**src/rtl/bcd_arith_if.sv**
```systemverilog
// bcd_arith_if: operand/result bundle between the control FSM and the BCD arithmetic stage.
//   start      : one-cycle strobe that starts an operation
//   op         : 00 add, 01 subtract, 10 multiply, 11 invalid
//   a_bcd/b_bcd: operands, digit 0 (units) in bits [3:0]
//   busy/done  : stage busy, one-cycle completion pulse
//   result_bcd : result magnitude; negative/overflow/error flags
interface bcd_arith_if #(
  parameter int unsigned NDIGITS = 3
);
  logic                   start;
  logic [1:0]             op;
  logic [4*NDIGITS-1:0]   a_bcd;
  logic [4*NDIGITS-1:0]   b_bcd;
  logic                   busy;
  logic                   done;
  logic [4*NDIGITS-1:0]   result_bcd;
  logic                   negative;
  logic                   overflow;
  logic                   error;

  modport master (
    output start, op, a_bcd, b_bcd,
    input  busy, done, result_bcd, negative, overflow, error
  );

  modport slave (
    input  start, op, a_bcd, b_bcd,
    output busy, done, result_bcd, negative, overflow, error
  );
endinterface

```
**src/rtl/bcd_arith_unit.sv**
```systemverilog
// bcd_arith_unit: digit-serial BCD add / subtract / multiply, one digit per clock.
//   i_clock : system clock, rising edge
//   i_reset : synchronous active-high reset
//   io_bus  : bcd_arith_if slave (start/op/operands in, busy/done/result/flags out)
// Multiply is repeated addition of A into an accumulator, B times.
module bcd_arith_unit #(
  parameter int unsigned NDIGITS = 3
) (
  input  logic       i_clock,
  input  logic       i_reset,
  bcd_arith_if.slave io_bus
);
  localparam int unsigned W  = 4 * NDIGITS;
  localparam int unsigned IW = (NDIGITS > 1) ? $clog2(NDIGITS) : 1;
  localparam logic [IW-1:0] LastIdx  = IW'(NDIGITS - 1);
  localparam logic [W-1:0]  AllNines = {NDIGITS{4'h9}};
  localparam logic [1:0] OpAdd = 2'b00;
  localparam logic [1:0] OpSub = 2'b01;
  localparam logic [1:0] OpMul = 2'b10;

  typedef enum logic [2:0] {StIdle, StCheck, StCmp, StDigit, StMtest, StFin} state_e;

  state_e          r_state, w_state_next;
  logic [W-1:0]    r_a, w_a_next;
  logic [W-1:0]    r_b, w_b_next;
  logic [1:0]      r_op, w_op_next;
  logic [W-1:0]    r_acc, w_acc_next;
  logic [W-1:0]    r_cnt, w_cnt_next;
  logic [IW-1:0]   r_idx, w_idx_next;
  logic            r_carry, w_carry_next;
  logic            r_swap, w_swap_next;
  logic [W-1:0]    r_res, w_res_next;
  logic            r_neg, w_neg_next;
  logic            r_ovf, w_ovf_next;
  logic            r_err, w_err_next;

  int              w_base;
  logic [3:0]      w_x, w_y, w_dig;
  logic [4:0]      w_t;
  logic            w_cout;
  logic [W-1:0]    w_acc_dig;
  logic [W-1:0]    w_cnt_dec;
  logic            w_dec_borrow;
  logic            w_bad;

  always_comb begin
    w_state_next = r_state;
    w_a_next     = r_a;
    w_b_next     = r_b;
    w_op_next    = r_op;
    w_acc_next   = r_acc;
    w_cnt_next   = r_cnt;
    w_idx_next   = r_idx;
    w_carry_next = r_carry;
    w_swap_next  = r_swap;
    w_res_next   = r_res;
    w_neg_next   = r_neg;
    w_ovf_next   = r_ovf;
    w_err_next   = r_err;

    // One digit of add/sub; multiply adds A into the accumulator digit.
    w_base = int'(r_idx) * 4;
    w_x    = (r_op == OpMul) ? r_acc[w_base +: 4] : r_a[w_base +: 4];
    w_y    = (r_op == OpMul) ? r_a[w_base +: 4]   : r_b[w_base +: 4];
    w_cout = 1'b0;
    if (r_op == OpSub) begin
      w_t = {1'b0, w_y} + {4'b0, r_carry};
      if ({1'b0, w_x} < w_t) begin
        w_dig  = 4'({1'b0, w_x} + 5'd10 - w_t);
        w_cout = 1'b1;
      end else begin
        w_dig = 4'({1'b0, w_x} - w_t);
      end
    end else begin
      w_t = {1'b0, w_x} + {1'b0, w_y} + {4'b0, r_carry};
      if (w_t > 5'd9) begin
        w_dig  = 4'(w_t - 5'd10);
        w_cout = 1'b1;
      end else begin
        w_dig = w_t[3:0];
      end
    end
    w_acc_dig = r_acc;
    w_acc_dig[w_base +: 4] = w_dig;

    // BCD decrement of the multiply counter (100 -> 099).
    w_cnt_dec    = r_cnt;
    w_dec_borrow = 1'b1;
    for (int i = 0; i < NDIGITS; i++) begin
      if (w_dec_borrow) begin
        if (r_cnt[i*4 +: 4] == 4'd0) begin
          w_cnt_dec[i*4 +: 4] = 4'd9;
        end else begin
          w_cnt_dec[i*4 +: 4] = r_cnt[i*4 +: 4] - 4'd1;
          w_dec_borrow        = 1'b0;
        end
      end
    end

    w_bad = (r_op == 2'b11);
    for (int i = 0; i < NDIGITS; i++) begin
      if (r_a[i*4 +: 4] > 4'd9 || r_b[i*4 +: 4] > 4'd9) w_bad = 1'b1;
    end

    unique case (r_state)
      StIdle: begin
        if (io_bus.start) begin
          w_a_next     = io_bus.a_bcd;
          w_b_next     = io_bus.b_bcd;
          w_op_next    = io_bus.op;
          w_swap_next  = 1'b0;
          w_state_next = StCheck;
        end
      end
      StCheck: begin
        w_idx_next   = '0;
        w_carry_next = 1'b0;
        w_acc_next   = '0;
        w_cnt_next   = r_b;
        if (w_bad) begin
          w_res_next   = '0;
          w_neg_next   = 1'b0;
          w_ovf_next   = 1'b0;
          w_err_next   = 1'b1;
          w_state_next = StFin;
        end else if (r_op == OpAdd) begin
          w_state_next = StDigit;
        end else if (r_op == OpSub) begin
          w_state_next = StCmp;
        end else begin
          w_state_next = StMtest;
        end
      end
      StCmp: begin
        // Valid BCD orders the same as plain binary, so a binary compare suffices.
        if (r_a < r_b) begin
          w_a_next    = r_b;
          w_b_next    = r_a;
          w_swap_next = 1'b1;
        end
        w_state_next = StDigit;
      end
      StDigit: begin
        w_acc_next   = w_acc_dig;
        w_carry_next = w_cout;
        w_idx_next   = r_idx + 1'b1;
        if (r_idx == LastIdx) begin
          if (w_cout && r_op != OpSub) begin
            w_res_next   = AllNines;
            w_neg_next   = 1'b0;
            w_ovf_next   = 1'b1;
            w_err_next   = 1'b0;
            w_state_next = StFin;
          end else if (r_op == OpMul) begin
            w_state_next = StMtest;
          end else begin
            w_res_next   = w_acc_dig;
            w_neg_next   = r_swap && (w_acc_dig != '0);
            w_ovf_next   = 1'b0;
            w_err_next   = 1'b0;
            w_state_next = StFin;
          end
        end
      end
      StMtest: begin
        if (r_cnt == '0) begin
          w_res_next   = r_acc;
          w_neg_next   = 1'b0;
          w_ovf_next   = 1'b0;
          w_err_next   = 1'b0;
          w_state_next = StFin;
        end else begin
          w_cnt_next   = w_cnt_dec;
          w_idx_next   = '0;
          w_carry_next = 1'b0;
          w_state_next = StDigit;
        end
      end
      StFin: begin
        w_state_next = StIdle;
      end
      default: begin
        w_state_next = StIdle;
      end
    endcase
  end

  always_ff @(posedge i_clock) begin
    if (i_reset) begin
      r_state <= StIdle;
      r_a     <= '0;
      r_b     <= '0;
      r_op    <= '0;
      r_acc   <= '0;
      r_cnt   <= '0;
      r_idx   <= '0;
      r_carry <= 1'b0;
      r_swap  <= 1'b0;
      r_res   <= '0;
      r_neg   <= 1'b0;
      r_ovf   <= 1'b0;
      r_err   <= 1'b0;
    end else begin
      r_state <= w_state_next;
      r_a     <= w_a_next;
      r_b     <= w_b_next;
      r_op    <= w_op_next;
      r_acc   <= w_acc_next;
      r_cnt   <= w_cnt_next;
      r_idx   <= w_idx_next;
      r_carry <= w_carry_next;
      r_swap  <= w_swap_next;
      r_res   <= w_res_next;
      r_neg   <= w_neg_next;
      r_ovf   <= w_ovf_next;
      r_err   <= w_err_next;
    end
  end

  assign io_bus.busy       = (r_state != StIdle);
  assign io_bus.done       = (r_state == StFin);
  assign io_bus.result_bcd = r_res;
  assign io_bus.negative   = r_neg;
  assign io_bus.overflow   = r_ovf;
  assign io_bus.error      = r_err;
endmodule
```
**src/flat_wrapper.sv**
```systemverilog
// flat-port wrapper written by rule: the top's interface ports become plain ports
module bcd_arith_unit_flat 
#(
  parameter int unsigned NDIGITS = 3
)
  (i_clock, i_reset, io_bus_start, io_bus_op, io_bus_a_bcd, io_bus_b_bcd, io_bus_busy, io_bus_done, io_bus_result_bcd, io_bus_negative, io_bus_overflow, io_bus_error);
  bcd_arith_if #(.NDIGITS(NDIGITS)) io_bus_i ();
  input  logic i_clock;
  input  logic i_reset;
  input wire logic [$bits(io_bus_i.start)-1:0] io_bus_start;
  input wire logic [$bits(io_bus_i.op)-1:0] io_bus_op;
  input wire logic [$bits(io_bus_i.a_bcd)-1:0] io_bus_a_bcd;
  input wire logic [$bits(io_bus_i.b_bcd)-1:0] io_bus_b_bcd;
  output wire logic [$bits(io_bus_i.busy)-1:0] io_bus_busy;
  output wire logic [$bits(io_bus_i.done)-1:0] io_bus_done;
  output wire logic [$bits(io_bus_i.result_bcd)-1:0] io_bus_result_bcd;
  output wire logic [$bits(io_bus_i.negative)-1:0] io_bus_negative;
  output wire logic [$bits(io_bus_i.overflow)-1:0] io_bus_overflow;
  output wire logic [$bits(io_bus_i.error)-1:0] io_bus_error;
  assign io_bus_i.start = io_bus_start;
  assign io_bus_i.op = io_bus_op;
  assign io_bus_i.a_bcd = io_bus_a_bcd;
  assign io_bus_i.b_bcd = io_bus_b_bcd;
  assign io_bus_busy = io_bus_i.busy;
  assign io_bus_done = io_bus_i.done;
  assign io_bus_result_bcd = io_bus_i.result_bcd;
  assign io_bus_negative = io_bus_i.negative;
  assign io_bus_overflow = io_bus_i.overflow;
  assign io_bus_error = io_bus_i.error;
  bcd_arith_unit #(.NDIGITS(NDIGITS)) u_core (.i_clock(i_clock), .i_reset(i_reset), .io_bus(io_bus_i));
endmodule
```
**config.mk**
```make
export PLATFORM = asap7
export DESIGN_NAME = bcd_arith_unit_flat
export DESIGN_NICKNAME = d
export VERILOG_FILES = /design/src/rtl/bcd_arith_if.sv /design/src/rtl/bcd_arith_unit.sv /design/src/flat_wrapper.sv
export SDC_FILE = /design/constraint.sdc
export NUM_CORES = 1
export LEC_CHECK = 0
export BUFFER_PORTS_ARGS = -buffer_cell BUFx2_ASAP7_75t_R
export CORE_ASPECT_RATIO = 0.7
export CORE_UTILIZATION = 40
export CORNER = BC
export CTS_BUF_LIST = BUFx4_ASAP7_75t_R
export DETAILED_ROUTE_END_ITERATION = 8
export PLACE_DENSITY = 0.67
export SYNTH_ARGS = -nofsm -noshare
export SYNTH_HDL_FRONTEND = slang
export SYNTH_SLANG_ARGS = --single-unit
export TNS_END_PERCENT = 20
```
**constraint.sdc**
```tcl
# times in ps, capacitances in fF
create_clock -name i_clock -period 410 [get_ports i_clock]
set_input_delay 20.5 -clock i_clock [delete_from_list [all_inputs] [get_ports i_clock]]
set_output_delay 20.5 -clock i_clock [all_outputs]
set_load 2 [all_outputs]
```
**asap7_excerpts/config.mk**
```make
# Some lines of asap7/config.mk
# The design's config.mk overrides what is set with ?=.
export DONT_USE_CELLS          = *x1p*_ASAP7* *xp*_ASAP7*
export DONT_USE_CELLS          += SDF* ICG*
export IO_PLACER_H             ?= M4
export IO_PLACER_V             ?= M5
export MIN_ROUTING_LAYER       ?= M2
export MIN_CLK_ROUTING_LAYER   ?= M4
export MAX_ROUTING_LAYER       ?= M7
```
**asap7_excerpts/tech.lef**
```lef
# Some lines of asap7/lef/asap7_tech_1x_201209.lef
LAYER M1
  TYPE ROUTING ;
  DIRECTION VERTICAL ;
  PITCH 0.036 ;
  WIDTH 0.018 ;
END M1
LAYER M2
  TYPE ROUTING ;
  DIRECTION HORIZONTAL ;
  WIDTH 0.018 ;
  PITCH 0.045 0.036 ;
END M2
LAYER M3
  TYPE ROUTING ;
  DIRECTION VERTICAL ;
  PITCH 0.036 ;
  WIDTH 0.018 ;
END M3
LAYER M4
  TYPE ROUTING ;
  DIRECTION HORIZONTAL ;
  PITCH 0.048 ;
  WIDTH 0.024 ;
END M4
LAYER M5
  TYPE ROUTING ;
  DIRECTION VERTICAL ;
  PITCH 0.048 ;
  WIDTH 0.024 ;
END M5
LAYER M6
  TYPE ROUTING ;
  DIRECTION HORIZONTAL ;
  PITCH 0.064 ;
  WIDTH 0.032 ;
END M6
LAYER M7
  TYPE ROUTING ;
  DIRECTION VERTICAL ;
  PITCH 0.064 ;
  WIDTH 0.032 ;
  TYPE ROUTING ;
  DIRECTION VERTICAL ;
END M7
# Some lines of asap7/lef/asap7sc7p5t_28_R_1x_220121a.lef
SITE asap7sc7p5t
  CLASS CORE ;
  SIZE 0.054 BY 0.270 ;
END asap7sc7p5t
```
**asap7_excerpts/setRC.tcl**
```tcl
# Some lines of asap7/setRC.tcl
# Resistance in kohm and capacitance in fF, per um of wire. Final timing uses extracted values instead.
set_layer_rc -layer M2 -resistance 4.62311E-02 -capacitance 1.84542E-01
set_layer_rc -layer M3 -resistance 3.63251E-02 -capacitance 1.53955E-01
set_layer_rc -layer M4 -resistance 2.03083E-02 -capacitance 1.89434E-01
set_layer_rc -layer M5 -resistance 1.93005E-02 -capacitance 1.71593E-01
set_layer_rc -layer M6 -resistance 1.18619E-02 -capacitance 1.76146E-01
set_layer_rc -layer M7 -resistance 1.25311E-02 -capacitance 1.47030E-01
set_wire_rc -signal -resistance 3.23151E-02 -capacitance 1.73323E-01
set_wire_rc -clock -resistance 5.13971E-02 -capacitance 1.44549E-01
```
**asap7_excerpts/cells.lib**
```liberty
/* Parts of the Liberty data used for synthesis and timing (excerpt, values as in the source).
   Cells: for some kinds of gate, the type with the most instances after synthesis (run 1). Some
   cells of the worst setup path after synthesis (run 1) are included. Some of that path's arcs have
   their delay table, with only the index points near the path's slews and loads. Of an arc's
   conditions, only those that set its delay on the path are kept. Further tables are examples, with
   their first few index points only. Units and nominal conditions, the same in each file, are given
   once. Everything else is left out. */
/* asap7/lib/NLDM/asap7sc7p5t_AO_RVT_FF_nldm_211120.lib.gz */
library (asap7sc7p5t_AO_RVT_FF_nldm_211120) {
  delay_model : table_lookup;
  capacitive_load_unit (1,ff);
  leakage_power_unit : "1pW";
  time_unit : "1ps";
  voltage_unit : "1V";
  input_threshold_pct_fall : 50;
  input_threshold_pct_rise : 50;
  nom_temperature : 0;
  nom_voltage : 0.77;
  output_threshold_pct_fall : 50;
  output_threshold_pct_rise : 50;
  slew_lower_threshold_pct_fall : 10;
  slew_lower_threshold_pct_rise : 10;
  slew_upper_threshold_pct_fall : 90;
  slew_upper_threshold_pct_rise : 90;
  operating_conditions (PVT_0P77V_0C) {
    process : 1;
    temperature : 0;
    voltage : 0.77;
  }
  lu_table_template (delay_template_7x7_x1) {
    variable_1 : input_net_transition;
    variable_2 : total_output_net_capacitance;
  }
  cell (AO221x1_ASAP7_75t_R) {
    area : 0.1458;
    pin (Y) {
      direction : output;
      function : "(A1 * A2) + (B1 * B2) + (C)";
      timing () {
        related_pin : "B2";
        timing_sense : positive_unate;
        timing_type : combinational;
        when : "(A1 * !A2 * B1 * !C)";
        cell_rise (delay_template_7x7_x1) {
          index_1 ("10, 20, 40");
          index_2 ("0.72, 1.44");
          values ( \
            "17.6585, 20.2573", \
            "19.414, 21.9975", \
            "22.0427, 24.713" \
          );
        }
      }
    }
    pin (A1) {
      direction : input;
      capacitance : 0.524398;
    }
    pin (A2) {
      direction : input;
      capacitance : 0.490212;
    }
    pin (B1) {
      direction : input;
      capacitance : 0.570435;
    }
    pin (B2) {
      direction : input;
      capacitance : 0.537586;
    }
    pin (C) {
      direction : input;
      capacitance : 0.534412;
    }
  }
}
/* asap7/lib/NLDM/asap7sc7p5t_INVBUF_RVT_FF_nldm_220122.lib.gz */
library (asap7sc7p5t_INVBUF_RVT_FF_nldm_211120) {
  cell (INVx1_ASAP7_75t_R) {
    area : 0.04374;
    leakage_power () {
      value : 32.6162;
    }
    pin (Y) {
      direction : output;
      function : "!A";
    }
    pin (A) {
      direction : input;
      capacitance : 0.683716;
    }
  }
}
/* asap7/lib/NLDM/asap7sc7p5t_OA_RVT_FF_nldm_211120.lib.gz */
library (asap7sc7p5t_OA_RVT_FF_nldm_211120) {
  lu_table_template (delay_template_7x7_x1) {
    variable_1 : input_net_transition;
    variable_2 : total_output_net_capacitance;
  }
  cell (OAI21x1_ASAP7_75t_R) {
    area : 0.11664;
    pin (Y) {
      direction : output;
      function : "(!A1 * !A2) + (!B)";
      timing () {
        related_pin : "B";
        timing_sense : negative_unate;
        timing_type : combinational;
        when : "(!A1 * A2)";
        cell_fall (delay_template_7x7_x1) {
          index_1 ("10, 20, 40");
          index_2 ("1.44, 2.88, 5.76");
          values ( \
            "9.36725, 12.2977, 18.1639", \
            "11.7389, 15.2334, 21.1872", \
            "14.8063, 19.3571, 26.8192" \
          );
        }
      }
    }
    pin (A1) {
      direction : input;
      capacitance : 1.23921;
    }
    pin (A2) {
      direction : input;
      capacitance : 1.07892;
    }
    pin (B) {
      direction : input;
      capacitance : 1.37889;
    }
  }
}
/* asap7/lib/NLDM/asap7sc7p5t_SIMPLE_RVT_FF_nldm_211120.lib.gz */
library (asap7sc7p5t_SIMPLE_RVT_FF_nldm_250407) {
  lu_table_template (delay_template_7x7) {
    variable_1 : input_net_transition;
    variable_2 : total_output_net_capacitance;
  }
  cell (MAJx2_ASAP7_75t_R) {
    area : 0.13122;
    pin (Y) {
      direction : output;
      function : "(A * B) + (A * C) + (B * C)";
      timing () {
        related_pin : "C";
        timing_sense : positive_unate;
        timing_type : combinational;
        when : "(A * !B)";
        cell_rise (delay_template_7x7) {
          index_1 ("5, 10");
          index_2 ("1.44, 2.88");
          values ( \
            "17.1537, 19.7419", \
            "18.2485, 20.8352" \
          );
        }
      }
    }
    pin (A) {
      direction : input;
      capacitance : 0.660089;
    }
    pin (B) {
      direction : input;
      capacitance : 1.2507;
    }
    pin (C) {
      direction : input;
      capacitance : 1.07706;
    }
  }
  cell (NAND2x1_ASAP7_75t_R) {
    area : 0.08748;
    cell_leakage_power : 73.0228;
    leakage_power () {
      value : 73.0228;
    }
    pin (Y) {
      direction : output;
      function : "(!A) + (!B)";
    }
    pin (A) {
      direction : input;
      capacitance : 1.07898;
    }
    pin (B) {
      direction : input;
      capacitance : 1.08055;
    }
  }
}
/* asap7/lib/NLDM/asap7sc7p5t_SEQ_RVT_FF_nldm_220123.lib */
library (asap7sc7p5t_SEQ_RVT_FF_nldm_220123) {
  lu_table_template (delay_template_7x7) {
    variable_1 : input_net_transition;
    variable_2 : total_output_net_capacitance;
  }
  power_lut_template (passive_power_template_7x1) {
    variable_1 : input_transition_time;
  }
  cell (DFFHQNx1_ASAP7_75t_R) {
    area : 0.2916;
    leakage_power () {
      value : 150.698;
    }
    pin (QN) {
      direction : output;
      function : "IQN";
      timing () {
        related_pin : "CLK";
        timing_sense : non_unate;
        timing_type : rising_edge;
        cell_rise (delay_template_7x7) {
          index_1 ("5, 10");
          index_2 ("1.44, 2.88");
          values ( \
            "37.0862, 42.5329", \
            "38.6193, 44.0722" \
          );
        }
      }
    }
    pin (CLK) {
      direction : input;
      capacitance : 0.52201;
      internal_power () {
        when : "(!D * !QN)";
        fall_power (passive_power_template_7x1) {
          index_1 ("5, 10");
          values ( \
            "0.729938, 0.724046" \
          );
        }
      }
    }
    pin (D) {
      direction : input;
      capacitance : 0.62135;
    }
    ff (IQN,IQNN) {
      clocked_on : "CLK";
      next_state : "!D";
    }
  }
}
```
# --- Yosys cells after proc, flatten, opt, wreduce, memory -nomap -nowiden ---
# Index checks and enable logic that the tools add are counted.
word_totals:
  regBits: 72
  latch_bits: 0
  ramBits: 0
  mem_bits_ro: 0
  inputBits: 29
  output_inout_bits: 17
  mem_count: 0
op_classes:
  n_addsub: 12
  mul: 0
  div: 0
  order_cmp: 9
  eq_ne: 19
  shifts: 5
  muxes: 65
  bitwise_logic: 0
  n_reduce_logical: 25
op_table:
  columns: ["cell", "n"]
  rows:
  - ["two-way mux 12 bit", 10]
  - ["one-hot mux 12 bit (2 select lines)", 4]
  - ["two-way mux 4 bit", 10]
  - ["one-hot mux 12 bit (3 select lines)", 1]
  - ["indexed part select 12 x 5 -> 4 bit", 3]
  - ["negation 4 -> 33 bit", 1]
  - ["variable shift 4 x 33 -> 12 bit (first input constant)", 1]
  - ["indexed part select 4 x 33 -> 12 bit", 1]
  - ["greater-than comparator 4 bit (second input constant)", 6]
  - ["two-way mux 1 bit", 24]
  - ["two-way mux 3 bit", 7]
  - ["one-hot mux 3 bit (5 select lines)", 1]
  - ["bitwise mux 12 bit", 1]
  - ["logical NOT 12 bit", 1]
  - ["logical NOT 4 bit", 3]
  - ["< comparator 12 bit", 1]
  - ["one-hot mux 1 bit (3 select lines)", 4]
  - ["nonzero test 12 bit", 1]
  - ["subtractor 4 x 1 -> 4 bit (second input constant)", 3]
  - ["inequality test 2 x 1 -> 1 bit (second input constant)", 5]
  - ["AND reduction 3 bit", 3]
  - ["inequality test 2 bit (second input constant)", 4]
  - ["AND reduction 2 bit", 4]
  - ["subtractor 4 bit", 2]
  - ["24 further kinds", 34]

# --- Logic depth before layout (Yosys ltp) ---
# Gate-level depths: netlist (run 1).
depth:
  depth_word: 15
  mapped_depth: 19
  depth_no_buf: 17

# --- Worst setup path after synthesis (run 1) ---
# OpenSTA, ideal clock, no wires.
synth_path:
  path_type: "register to register"
  startpoint: "reg u_core.r_idx[0]"
  endpoint: "reg u_core.r_res[2], in the netlist u_core.io_bus.result_bcd[2]"
  setup_time_ps: 15.2
  arrival_ps: 429.4
  t_required_ps: 394.8
  setup_slack_ps: -34.6
  path_stages_with_launch: 20
  cell_sequence: "DFFHQNx1 BUFx12f BUFx12f AND2x2 BUFx2 AO221x1 OAI21x1 FAx1 MAJx2 MAJx2 FAx1 INVx1 OA21x2 OR3x1 OA21x2 NAND2x1 OA31x2 AO21x1 AO221x1 OA211x2"
synth_via:
  elab_chain_cells: 13
synth_lines:
  columns: ["item", "line", "rtl"]
  rows:
  - ["start: declaration", "bcd_arith_unit.sv:29", "logic [IW-1:0] r_idx, w_idx_next;"]
  - ["start signal: assignment", "bcd_arith_unit.sv:210", "r_idx <= w_idx_next;"]
  - ["indexed part select 12 x 5 -> 4 bit (on tied branches)", "bcd_arith_unit.sv:63, bcd_arith_unit.sv:64", null]
  - ["two-way mux 4 bit (on tied branches)", "bcd_arith_unit.sv:63, bcd_arith_unit.sv:64", null]
  - ["adder 4 x 4 -> 5 bit", "bcd_arith_unit.sv:75", "w_t = {1'b0, w_x} + {1'b0, w_y} + {4'b0, r_carry};"]
  - ["adder 5 x 1 -> 5 bit", "bcd_arith_unit.sv:75", null]
  - ["subtractor 4 bit / greater-than comparator 5 x 4 -> 1 bit (equally long branches)", "bcd_arith_unit.sv:77, bcd_arith_unit.sv:76", null]
  - ["two-way mux 4 bit", "bcd_arith_unit.sv:76", "if (w_t > 5'd9) begin"]
  - ["two-way mux 4 bit", "bcd_arith_unit.sv:66", "if (r_op == OpSub) begin"]
  - ["indexed part select 4 x 33 -> 12 bit", "bcd_arith_unit.sv:84", "w_acc_dig[w_base +: 4] = w_dig;"]
  - ["bitwise mux 12 bit", "bcd_arith_unit.sv:84", null]
  - ["two-way mux 12 bit", "bcd_arith_unit.sv:154", "end else if (r_op == OpMul) begin"]
  - ["two-way mux 12 bit", "bcd_arith_unit.sv:148", "if (w_cout && r_op != OpSub) begin"]
  - ["two-way mux 12 bit", "bcd_arith_unit.sv:147", "if (r_idx == LastIdx) begin"]
  - ["one-hot mux 12 bit (3 select lines)", "bcd_arith_unit.sv:105", "unique case (r_state)"]
  - ["end signal: assignment", "bcd_arith_unit.sv:213", "r_res <= w_res_next;"]
  - ["end: declaration", "bcd_arith_unit.sv:32", "logic [W-1:0] r_res, w_res_next;"]
# Parallel ways exist; a longest one is shown, timed or not. The select of a mux whose other input is x is not followed.
# A chain may end at the register's enable or synchronous reset.

# --- Worst setup path after layout (run 1) ---
layout_path:
  startpoint: "reg u_core.r_idx[0]"
  endpoint: "reg u_core.r_res[3], in the netlist u_core.io_bus.result_bcd[3]"
# Same word-level chain as after synthesis.

# --- Cells and area after synthesis (run 1), for the excerpt's cell types ---
synth_cells_by_type:
  columns: ["cell_type", "n", "total_area_um2"]
  rows:
  - ["INVx1", 81, 3.543]
  - ["DFFHQNx1", 72, 20.995]
  - ["NAND2x1", 62, 5.424]
  - ["OAI21x1", 15, 1.750]
  - ["AO221x1", 14, 2.041]
  - ["MAJx2", 5, 0.656]
  - ["types not in the excerpt (36)", 406, 45.767]
  - ["all cells", 655, 80.175]

# --- Cell delays on the worst setup path before layout (run 1) ---
# OpenSTA, ideal clock, no wires.
synth_path_start:
  path_type: "register to register"
  launch_clk_at_ps: 0.0
synth_path_arcs:
  columns: ["cell_type", "pins", "edge_in_out", "input_transition_ps", "fanout", "load_fF", "arc_delay_ps"]
  rows:
  - ["DFFHQNx1", "CLK -> QN", "rise -> rise", 0.0, 1, 2.60, 39.9]
  - ["BUFx12f", "A -> Y", "rise -> rise", 24.3, 10, 11.26, 18.3]
  - ["BUFx12f", "A -> Y", "rise -> rise", 10.7, 10, 6.54, 13.7]
  - ["AND2x2", "B -> Y", "rise -> rise", 7.5, 6, 4.13, 19.7]
  - ["BUFx2", "A -> Y", "rise -> rise", 16.4, 10, 7.39, 24.7]
  - ["AO221x1", "A2 -> Y", "rise -> rise", 24.8, 1, 1.38, 25.8]
  - ["OAI21x1", "B -> Y", "rise -> fall", 13.7, 2, 2.21, 11.9]
  - ["FAx1", "CI -> CON", "fall -> rise", 15.7, 2, 1.34, 20.0]
  - ["MAJx2", "A -> Y", "rise -> rise", 34.9, 1, 1.07, 23.5]
  - ["MAJx2", "C -> Y", "rise -> rise", 8.7, 1, 1.65, 18.3]
  - ["FAx1", "CI -> SN", "rise -> rise", 9.8, 4, 2.54, 48.9]
  - ["INVx1", "A -> Y", "rise -> fall", 55.7, 3, 2.44, 18.8]
  - ["OA21x2", "A2 -> Y", "fall -> fall", 23.8, 1, 0.65, 20.8]
  - ["OR3x1", "C -> Y", "fall -> fall", 6.5, 1, 0.63, 19.7]
  - ["OA21x2", "B -> Y", "fall -> fall", 8.3, 1, 1.08, 13.1]
  - ["NAND2x1", "B -> Y", "fall -> rise", 7.8, 1, 0.56, 6.6]
  - ["OA31x2", "B1 -> Y", "rise -> rise", 13.4, 7, 5.96, 30.6]
  - ["AO21x1", "A2 -> Y", "rise -> rise", 23.1, 2, 1.50, 18.8]
  - ["AO221x1", "B2 -> Y", "rise -> rise", 12.6, 1, 0.44, 17.1]
  - ["OA211x2", "B -> Y", "rise -> rise", 8.3, 1, 0.62, 19.0]
synth_capture:
  arrival_ps: 429.4
  t_required_ps: 394.8
  setup_slack_ps: -34.6

==> results.cfg, run 1 <==
[status]
status = finished, violations left
violations = setup timing

[place]
dp_hpwl_um = 1470
numPortBuffers = 45
gp_congestion = 0.619

[critical_path]
required_ps = 446
crit_path_max_fanout = 9
crit_family = compound AO/OA/AOI/OAI gates
reg2regPathDepth = 18
cp-end-kind = register
critPathMaxStageDelay_ps = 42
startpoint_type = register
worstPathCellList = BUFx6f -> NAND2x1 -> OA211x2 -> OR2x2 -> OAI21x1 -> FAx1 -> MAJx2 -> MAJx2 -> FAx1 -> INVx1 -> AND2x2 -> OA211x2 -> AO21x2 -> AOI21x1 -> OA31x2 -> OR2x2 -> OA211x2 -> AOI211x1
r2r_start = u_core.r_idx[0]
path_buf_inv = 2
r2r-end = u_core.io_bus.result_bcd[3]
slowest_stage = FAx1
path_class = register to register
crit_top_cell = OA211x2
cp.arrival_ps = 451
rrSetupSlack_ps = -5

[logic_synthesis]
avgSynthCellArea_sq_um = 0.122
synth_area_leaders = DFFHQNx1 26%, OA211x2 7.4%, AOI211x1 7.0%
syn_nets = 691
yosys.area.top_type = DFFHQNx1
yosysSeqAreaShare_pct = 26.2
synthCells = 655
netlist_area_sq_um = 80.2
yosysTopAreaCellShare_pct = 26.2
synth-seq-cells = 72
synthFlopType = DFFHQNx1
ys_warn_count = 1
yosysUniqueCellTypes = 42
async_flop_share_pct = 0

[hold_path]
whs_path_depth = 4
min-delay-start = io_bus_a_bcd[2]
worstHoldPathType = input pin to register
worstHoldEndpoint = u_core.r_a[2]

[sta]
clock.fmax_mhz = 2410
worst_pin_slew_ps = 124
setup_viol = 7
rsz0062_at_grt = true
hold_violations = 0
hold_slack_ps = 0.795
relSlewSlack_pct = 61.2
slew_viol_final = 0
finClkSkew_ps = 3.38
setup_tns_ps = -20.2
fin_crit_ps = 415
fin_crit_sh_pct = 101
worst_slack_ps = -4.60

[finish]
finalNetCount = 782
multi_input_area_sq_um = 52.2
drive_gt1_share_pct = 40.5
diodes = 0
seq_area_sq_um = 21.0
syn_to_final_growth_pct = 13.5
final_core_util_pct = 46.5
final_cell_mix = 81 x INVx1, 72 x DFFHQNx1, 71 x BUFx3
fillers = 970
layout_commonest_cell = INVx1

[detailed_routing]
drt_first_iter_violations = 184
vias = 6707
ant_nets = 0
via_per_inst = 8.01
wirelength_um = 1910
drt-pass1-iter-count = 4
drcViolationCount = 0
routedWlPerCell_um = 2.28

[clocking]
cts-root-buf = BUFx4
tritoncts = built
cts_buffer_depth = 2
clkSlewWorstSetupHoldPaths_ps = 19
cts_buffers = 9
htreeDepth = 3
clock_sinks = 72
insertion_delay_ps = 49

[grt]
grt_usage_pct = 8.86
first_global_vias = 5948
grt_pass1_wl_um = 3010
grt_max_degree = 49
gr-total-overflow = 0

[floorplan]
rows = 43
core_sq_um = 196
die_w_um = 18.9
ioPinCount = 46
initial_utilization_pct = 41.0
die_h_um = 13.8
die-area_sq_um = 262

[power_and_ir_drop]
p_per_area_nw_per_um2 = 27700
vdd_ir_drop_max_uv = 8960
p_leak_nw = 58.3

[job]
cap_violations = 0
-- layout make-up --
cell class              instances  area share (%)
well taps                      86            2.76
clock buffers                  11            1.23
flip-flops and latches         72            23.1
inverters                      83            4.04
multi-input cells             459            57.3
repair buffers                121            11.1
clock inverters                 5           0.449
-- cell usage after synthesis (22+ instances only) --
master    instances
INVx1            81
DFFHQNx1         72
NAND2x1          62
OA211x2          51
AO21x1           44
BUFx2            35
AOI211x1         32
AND2x2           31
NOR2x1           30
OA21x2           28
AND3x1           25
AOI21x1          22
-- tightest hold or removal path, delay by kind of cell --
kind / cells / cell delay, ps
AOI/OAI and AO/OA: 2 / 24
buffers and inverters: 1 / 11
and+or+nand+nor: 1 / 7
-- cell families after synthesis --
kind of cell | after synthesis | synth area share, %
AND/OR/NAND/NOR | 193 | 21.4
AO/OA/AOI/OAI | 247 | 39.5
buffers and inverters | 124 | 8.93
adder cells (fa/ha/maj) | 12 | 2.60
flip-flops | 72 | 26.2
XOR/XNOR | 7 | 1.42
-- registers in the layout, summed over array words and instances (netlist names), 2 cells and up --
register                  flops
u_core.io_bus.result_bcd     12
u_core.r_a                   12
u_core.r_op                   2
u_core.r_cnt                 12
u_core.r_state                3
u_core.r_idx                  2
u_core.r_acc                 12
u_core.r_b                   12
-- per-stage QoR --
step	power, W	cells	cell area [sq um]	setup WS (ps)
after global routing	0.00261	837	91.0	-17.2
after detailed placement	0.00225	810	88.4	-29.2
after CTS	0.00249	834	90.8	-0.530
final	0.00252	837	91.0	-4.60
after floorplan	0.00191	655	80.3	-20.8
after global placement	0.00224	810	88.4	-15.9
-- per-layer routing --
metal	routed length (um)	GRT usage, %	part of all wire, %
M3	850	16.0	44
M7	0	0	0
M5	36	1.53	1.9
M6	2	0	0.10
M4	244	3.10	13
M2	777	22.6	41
-- worst max path at each step --
stage / from / endpoint / depth (start not counted)
after floorplan: u_core.r_idx[0] / u_core.io_bus.result_bcd[2] / 19
after global placement: u_core.r_idx[0] / u_core.io_bus.result_bcd[2] / 18
after detailed placement: u_core.r_idx[0] / u_core.io_bus.result_bcd[2] / 18
after CTS: u_core.r_idx[0] / u_core.io_bus.result_bcd[2] / 19
after global routing: u_core.r_idx[0] / u_core.io_bus.result_bcd[2] / 18
final: u_core.r_idx[0] / u_core.io_bus.result_bcd[3] / 18
-- timing repair --
action / 4_1_cts / 5_1_grt
setup buffers: 8 / 2
pin swaps: 5 / 4
hold buffers: 0 / 1
resized for setup: 5 / 0
endpoints found under the setup margin: 22 / 20
endpoints found under the hold margin: 0 / 1
-- report_power, final --
group          switching [W]  leakage (nW)  internal (W)
registers          0.0000765          11.7      0.000395
logic               0.000965          45.4      0.000907
clock network       0.000104          1.13     0.0000709
total                0.00115          58.3       0.00137
Power figures use the tool's default switching activity.
==> run 2, diff against run 1 <==
ABC_AREA = 1   (was unset)
==> run 2 against run 1 <==
- non-clock buffer count is 19 higher
- first-iteration DRC count is 16% lower
- the run now ends clean
- clock power is 4% lower
- routed wire length is 0.52% higher
- final area is 9.4% higher
- area after synthesis is 7.6% higher
- worst hold slack better by 4.5 ps
- flip-flop and latch count stayed put
- register-to-register slack better by 16 ps
- largest power group unchanged
- combinational power is 25% lower
- clock-buffer cell count is 1 lower
==> results.cfg, run 2 <==
[sta]
worst_pin_slew_ps = 157
hold_violations = 0
setup_viol = 0
fin_crit_ps = 398
slew_viol_final = 0
relSlewSlack_pct = 50.8
worst_slack_ps = 11.9
finClkSkew_ps = 3.97
setup_tns_ps = 0
fin_crit_sh_pct = 97.1
clock.fmax_mhz = 2510

[detailed_routing]
dr_wl_m4_um = 191
routedWlPerCell_um = 2.00
drt-pass1-iter-count = 4
drt_first_iter_violations = 155
wirelength_um = 1920
via_per_inst = 7.16
ant_nets = 0
drcViolationCount = 0
m2_length_um = 875
vias = 6878
wl_m3_um = 825

[floorplan]
die_h_um = 14.3
die_w_um = 19.6
core_sq_um = 213
initial_utilization_pct = 40.6
die-area_sq_um = 279
ioPinCount = 46
rows = 45

[critical_path]
crit_path_max_fanout = 10
cp-end-kind = register
cp.arrival_ps = 433
required_ps = 445
path_class = register to register
startpoint_type = register

[finish]
layout_commonest_cell = INVx1
syn_to_final_growth_pct = 15.4
diodes = 0
finalNetCount = 903
drive_gt1_share_pct = 33.1
stdcell_area_sq_um = 99.6
final_core_util_pct = 46.8
final_cell_mix = 104 x INVx1, 85 x AO21x1, 75 x AOI21x1

[logic_synthesis]
synth_commonest_cells = 106 x INVx1, 86 x AO21x1, 75 x AOI21x1, 72 x DFFHQNx1, 60 x OAI21x1
synth_comb_area_leader = compound AO/OA/AOI/OAI gates
synthCells = 754
syn_nets = 790
synthFlopType = DFFHQNx1
avgSynthCellArea_sq_um = 0.114
synth_compound_area_share_pct = 35.5
netlist_area_sq_um = 86.3
yosysUniqueCellTypes = 35
synth_area_leaders = DFFHQNx1 24%, AOI21x1 10%, AO21x1 8.7%
synthSimpleGateAreaFrac_pct = 26.7
yosysTopAreaCellShare_pct = 24.3
synth-seq-cells = 72
async_flop_share_pct = 0
yosysSeqAreaShare_pct = 24.3
ys_warn_count = 1
yosys.area.top_type = DFFHQNx1
synth.most_common_cell = INVx1
synth_fa_ha_area_share_pct = 2.11
yosys.area_share.xor_xnor_pct = 1.86

[place]
gp_congestion = 0.578
placed_area_sq_um = 93.8
numPortBuffers = 45
dp_hpwl_um = 1490
pre_cts_ws_ps = 5.31

[power_and_ir_drop]
power_frac_comb_pct = 69.5
p_switching_w = 0.000967
pwr-share-clk_pct = 8.4
vdd_ir_drop_max_uv = 4720
p_leak_nw = 66.8
swShare_pct = 48.0
p_int_w = 0.00105
power_w = 0.00202
p_per_area_nw_per_um2 = 20200
seqPwrFrac_pct = 22.2

[clocking]
tritoncts = built
cts_buffer_depth = 2
cts-root-buf = BUFx4
insertion_delay_ps = 49
htreeDepth = 3
cts_buffers = 9
clkSlewWorstSetupHoldPaths_ps = 18
clock_sinks = 72

[hold_path]
worstHoldPathType = input pin to register

[grt]
grt_max_degree = 47
grt_usage_pct = 8.54
grt_pass1_wl_um = 3080
gr-total-overflow = 0
first_global_vias = 5980

[job]
cap_violations = 0

[status]
status = complete, no violations
## run 2: changes by cell type after synthesis, moves of 16 or more
cell / delta
INVx1: +25
NOR2x1: +28
AOI21x1: +53
NAND3x1: +29
OAI21x1: +45
AO21x1: +42
AOI211x1: -32
OA211x2: -44
OR2x2: -16
## run 2: cell families after synthesis
| family | count (synthesis) |
|---|---|
| AOI/OAI and AO/OA | 282 |
| and+or+nand+nor | 229 |
| buffers and inverters | 151 |
| DFF | 72 |
| xor gates and xnor gates | 10 |
| adders and majority gates | 10 |
## run 2: layer usage
| layer | GRT usage, % | share of wire, % | vias up |
|---|---|---|---|
| M7 | 0 | 0 | - |
| M1 | - | - | 2711 |
| M6 | 0 | 0 | 0 |
| M5 | 1.52 | 1.5 | 0 |
| M2 | 23.5 | 46 | 3713 |
| M4 | 1.92 | 9.9 | 39 |
| M3 | 14.7 | 43 | 415 |
## run 2: final cells by class
cell class	count	area, sq um
inverter	113	5.15
clock inverter	5	0.408
clock buffer	10	1.02
multi-input combinational	531	57.7
fill	1036	113
tap	90	2.62
timing repair buffer	140	11.6
sequential	72	21.0
## run 2: final timing paths
check,startpoint,end,slack [ps],depth (start not counted)
worst min register to register,u_core.r_cnt[4],u_core.r_cnt[4],39,1
worst min-delay path,io_bus_start,u_core.r_state[0],5,4
worst max-delay path,u_core.r_idx[0],u_core.io_bus.negative,12,22
worst max register to register,u_core.r_idx[0],u_core.io_bus.negative,12,22
## run 2: repair_timing
action                     4_1_cts  5_1_grt
hold buffers                    28        0
setup endpoints to repair        0        9
setup buffers                    0       17
hold endpoints to repair        26        0
resized for setup                0       15
## run 2: critical path, cell delays in order (launching register included)
cell	delay, ps
DFFHQNx1	48
BUFx6f	21
BUFx6f	18
NOR2x1	12
OAI21x1	15
AOI21x1	13
INVx1	9
NAND2x1	8
BUFx3	16
NAND2x1	14
NAND2x1	11
AND2x4	17
XOR2x2	21
FAx1	17
XNOR2x2	28
XOR2x2	19
AOI21x1	9
AOI21x1	18
NAND2x1	20
AOI21x1	11
NAND3x1	14
OAI21x1	9
AOI21x1	9
## run 2: power by group through the flow
| stage | clock network (W) | registers [W] | logic, W |
|---|---|---|---|
| 6_report | 0.000168 | 0.000446 | 0.00140 |
| 5_1_grt | 0.000179 | 0.000451 | 0.00146 |
| 4_1_cts | 0.000170 | 0.000446 | 0.00136 |
| 3_5_place_dp | 0 | 0.000457 | 0.00135 |
| 3_3_place_gp | 0 | 0.000458 | 0.00135 |
| 2_1_floorplan | 0 | 0.000446 | 0.00117 |
## run 2: stage by stage
step / cells / hold slack (ps)
after global placement: 901 / 38.5
after floorplan: 754 / 26.1
final: 961 / 5.34
after global routing: 961 / 3.95
after detailed placement: 901 / 38.9
after CTS: 944 / 3.58
==> run 3, diff against run 2 <==
clock period = 330 ps   (was 410 ps; I/O delays follow)
==> run 3 against run 2 <==
- final area increased by 6.4%
- sequential power increased by 21%
- worst hold slack got worse by 2.9 ps
- first-iteration DRC count increased by 17%
- total power increased by 33%
- critical path type unchanged
- routed wire length increased by 4.2%
- core utilization increased by 3.0 points
- combinational power increased by 38%
- the run now ends with setup timing unresolved
- final cell count increased by 7.8%
- via count increased by 3.4%
- clock skew decreased by 0.40 ps
- maximum frequency increased by 2.2%
==> results.cfg, run 3 (synthesis results as in run 2) <==
[grt]
grt_pass1_wl_um = 3260
grt_usage_pct = 9.03
first_global_vias = 6523
gr-total-overflow = 0
grt_max_degree = 47

[status]
status = finished, violations left
violations = setup timing

[place]
placed_area_sq_um = 101
numPortBuffers = 45
dp_hpwl_um = 1570
gp_congestion = 0.568

[sta]
slew_viol_final = 0
hold_slack_ps = 2.44
relSlewSlack_pct = 52.0
worst_slack_ps = -59.4
finClkSkew_ps = 3.57
fin_crit_sh_pct = 118
clock.fmax_mhz = 2570
hold_violations = 0
worst_pin_slew_ps = 154
fin_crit_ps = 389
rsz0062_at_grt = true
setup_viol = 26

[finish]
stdcell_area_sq_um = 106
final_cell_mix = 132 x BUFx3, 103 x INVx1, 85 x AO21x1
finalNetCount = 977
layout_commonest_cell = BUFx3
drive_gt1_share_pct = 38.3
syn_to_final_growth_pct = 22.7
diodes = 0

[critical_path]
crit_path_max_fanout = 3
required_ps = 366
cp.arrival_ps = 425
path_class = register to register
startpoint_type = register
cp-end-kind = register

[clocking]
htreeDepth = 3
tritoncts = built
insertion_delay_ps = 49
cts-root-buf = BUFx4
clkSlewWorstSetupHoldPaths_ps = 19
clock_sinks = 72
cts_buffer_depth = 2
cts_buffers = 9

[power_and_ir_drop]
vdd_ir_drop_max_uv = 6010
p_leak_nw = 74.6
p_per_area_nw_per_um2 = 25300

[detailed_routing]
ant_nets = 0
drcViolationCount = 0
via_per_inst = 6.86
drt-pass1-iter-count = 4
drt_first_iter_violations = 181
routedWlPerCell_um = 1.93
wirelength_um = 2000
vias = 7112

[floorplan]
die_h_um = 14.3
ioPinCount = 46
rows = 45
core_sq_um = 213
initial_utilization_pct = 40.6
die_w_um = 19.6
die-area_sq_um = 279

[job]
cap_violations = 0

[hold_path]
worstHoldPathType = input pin to register
[run 3: power by group]
part	switching, W	leakage (nW)	internal, W	total, W
Sequential	0.0000633	11.8	0.000474	0.000538
Combinational	0.00105	61.8	0.000885	0.00193
Clock	0.000130	1.07	0.0000813	0.000211
[run 3: cell type report]
cell class              count  area (sq um)
fillers                  1131           107
multi-input cells         531          57.5
flip-flops and latches     72          21.0
repair buffers            214          18.1
inverters                 113          5.16
well taps                  90          2.62
clock buffers              10          1.02
clock inverters             6         0.452
[run 3: final timing paths]
check	start	endpoint	slack [ps]	depth (start not counted)
max	u_core.r_idx[0]	u_core.io_bus.negative	-59	20
min	io_bus_b_bcd[6]	u_core.r_b[6]	2	5
max reg2reg	u_core.r_idx[0]	u_core.io_bus.negative	-59	20
min reg2reg	u_core.r_cnt[4]	u_core.r_cnt[4]	38	1
[run 3: per-layer routing]
metal,track usage (%),up-vias,routed length [um],part of all wire [%]
M1,-,2861,-,-
M2,23.7,3841,896,45
M3,16.3,357,892,45
M4,2.42,51,179,8.9
M5,1.53,2,31,1.5
M6,0,0,2,0.10
M7,0,-,0,0
[run 3: worst max-delay path, cell delays in order (launching register included)]
cell	delay (ps)
DFFHQNx1	48
BUFx3	18
AND2x4	15
BUFx6f	12
AOI22x1	6
OA211x2	27
AO21x1	20
MAJx2	22
AO21x1	18
FAx1	43
BUFx3	20
OAI21x1	12
BUFx3	16
NAND2x1	7
AOI21x1	16
OAI21x1	11
NAND2x1	15
NOR2x1	12
NAND3x1	13
OAI21x1	9
AOI21x1	9
[run 3: timing repair]
item                                    in CTS  in global routing
setup buffers                                8                  2
pin swaps                                   34                 17
hold buffers                                29                  0
endpoints found under the setup margin      26                 26
endpoints found under the hold margin       27                  0
gates resized for setup                      7                  5
[run 3: per-stage QoR]
step	worst slack [ps]	total power [W]	std cells	utilization [%]	TNS [ps]
after floorplan	-93.8	0.00200	754	-	-1801
after global placement	-57.7	0.00242	981	47.5	-1230
after detailed placement	-60.4	0.00243	981	47.5	-1296
after CTS	-60.3	0.00267	1034	49.6	-1192
after global routing	-77.2	0.00278	1036	49.8	-1566
final	-59.4	0.00268	1036	49.8	-1194
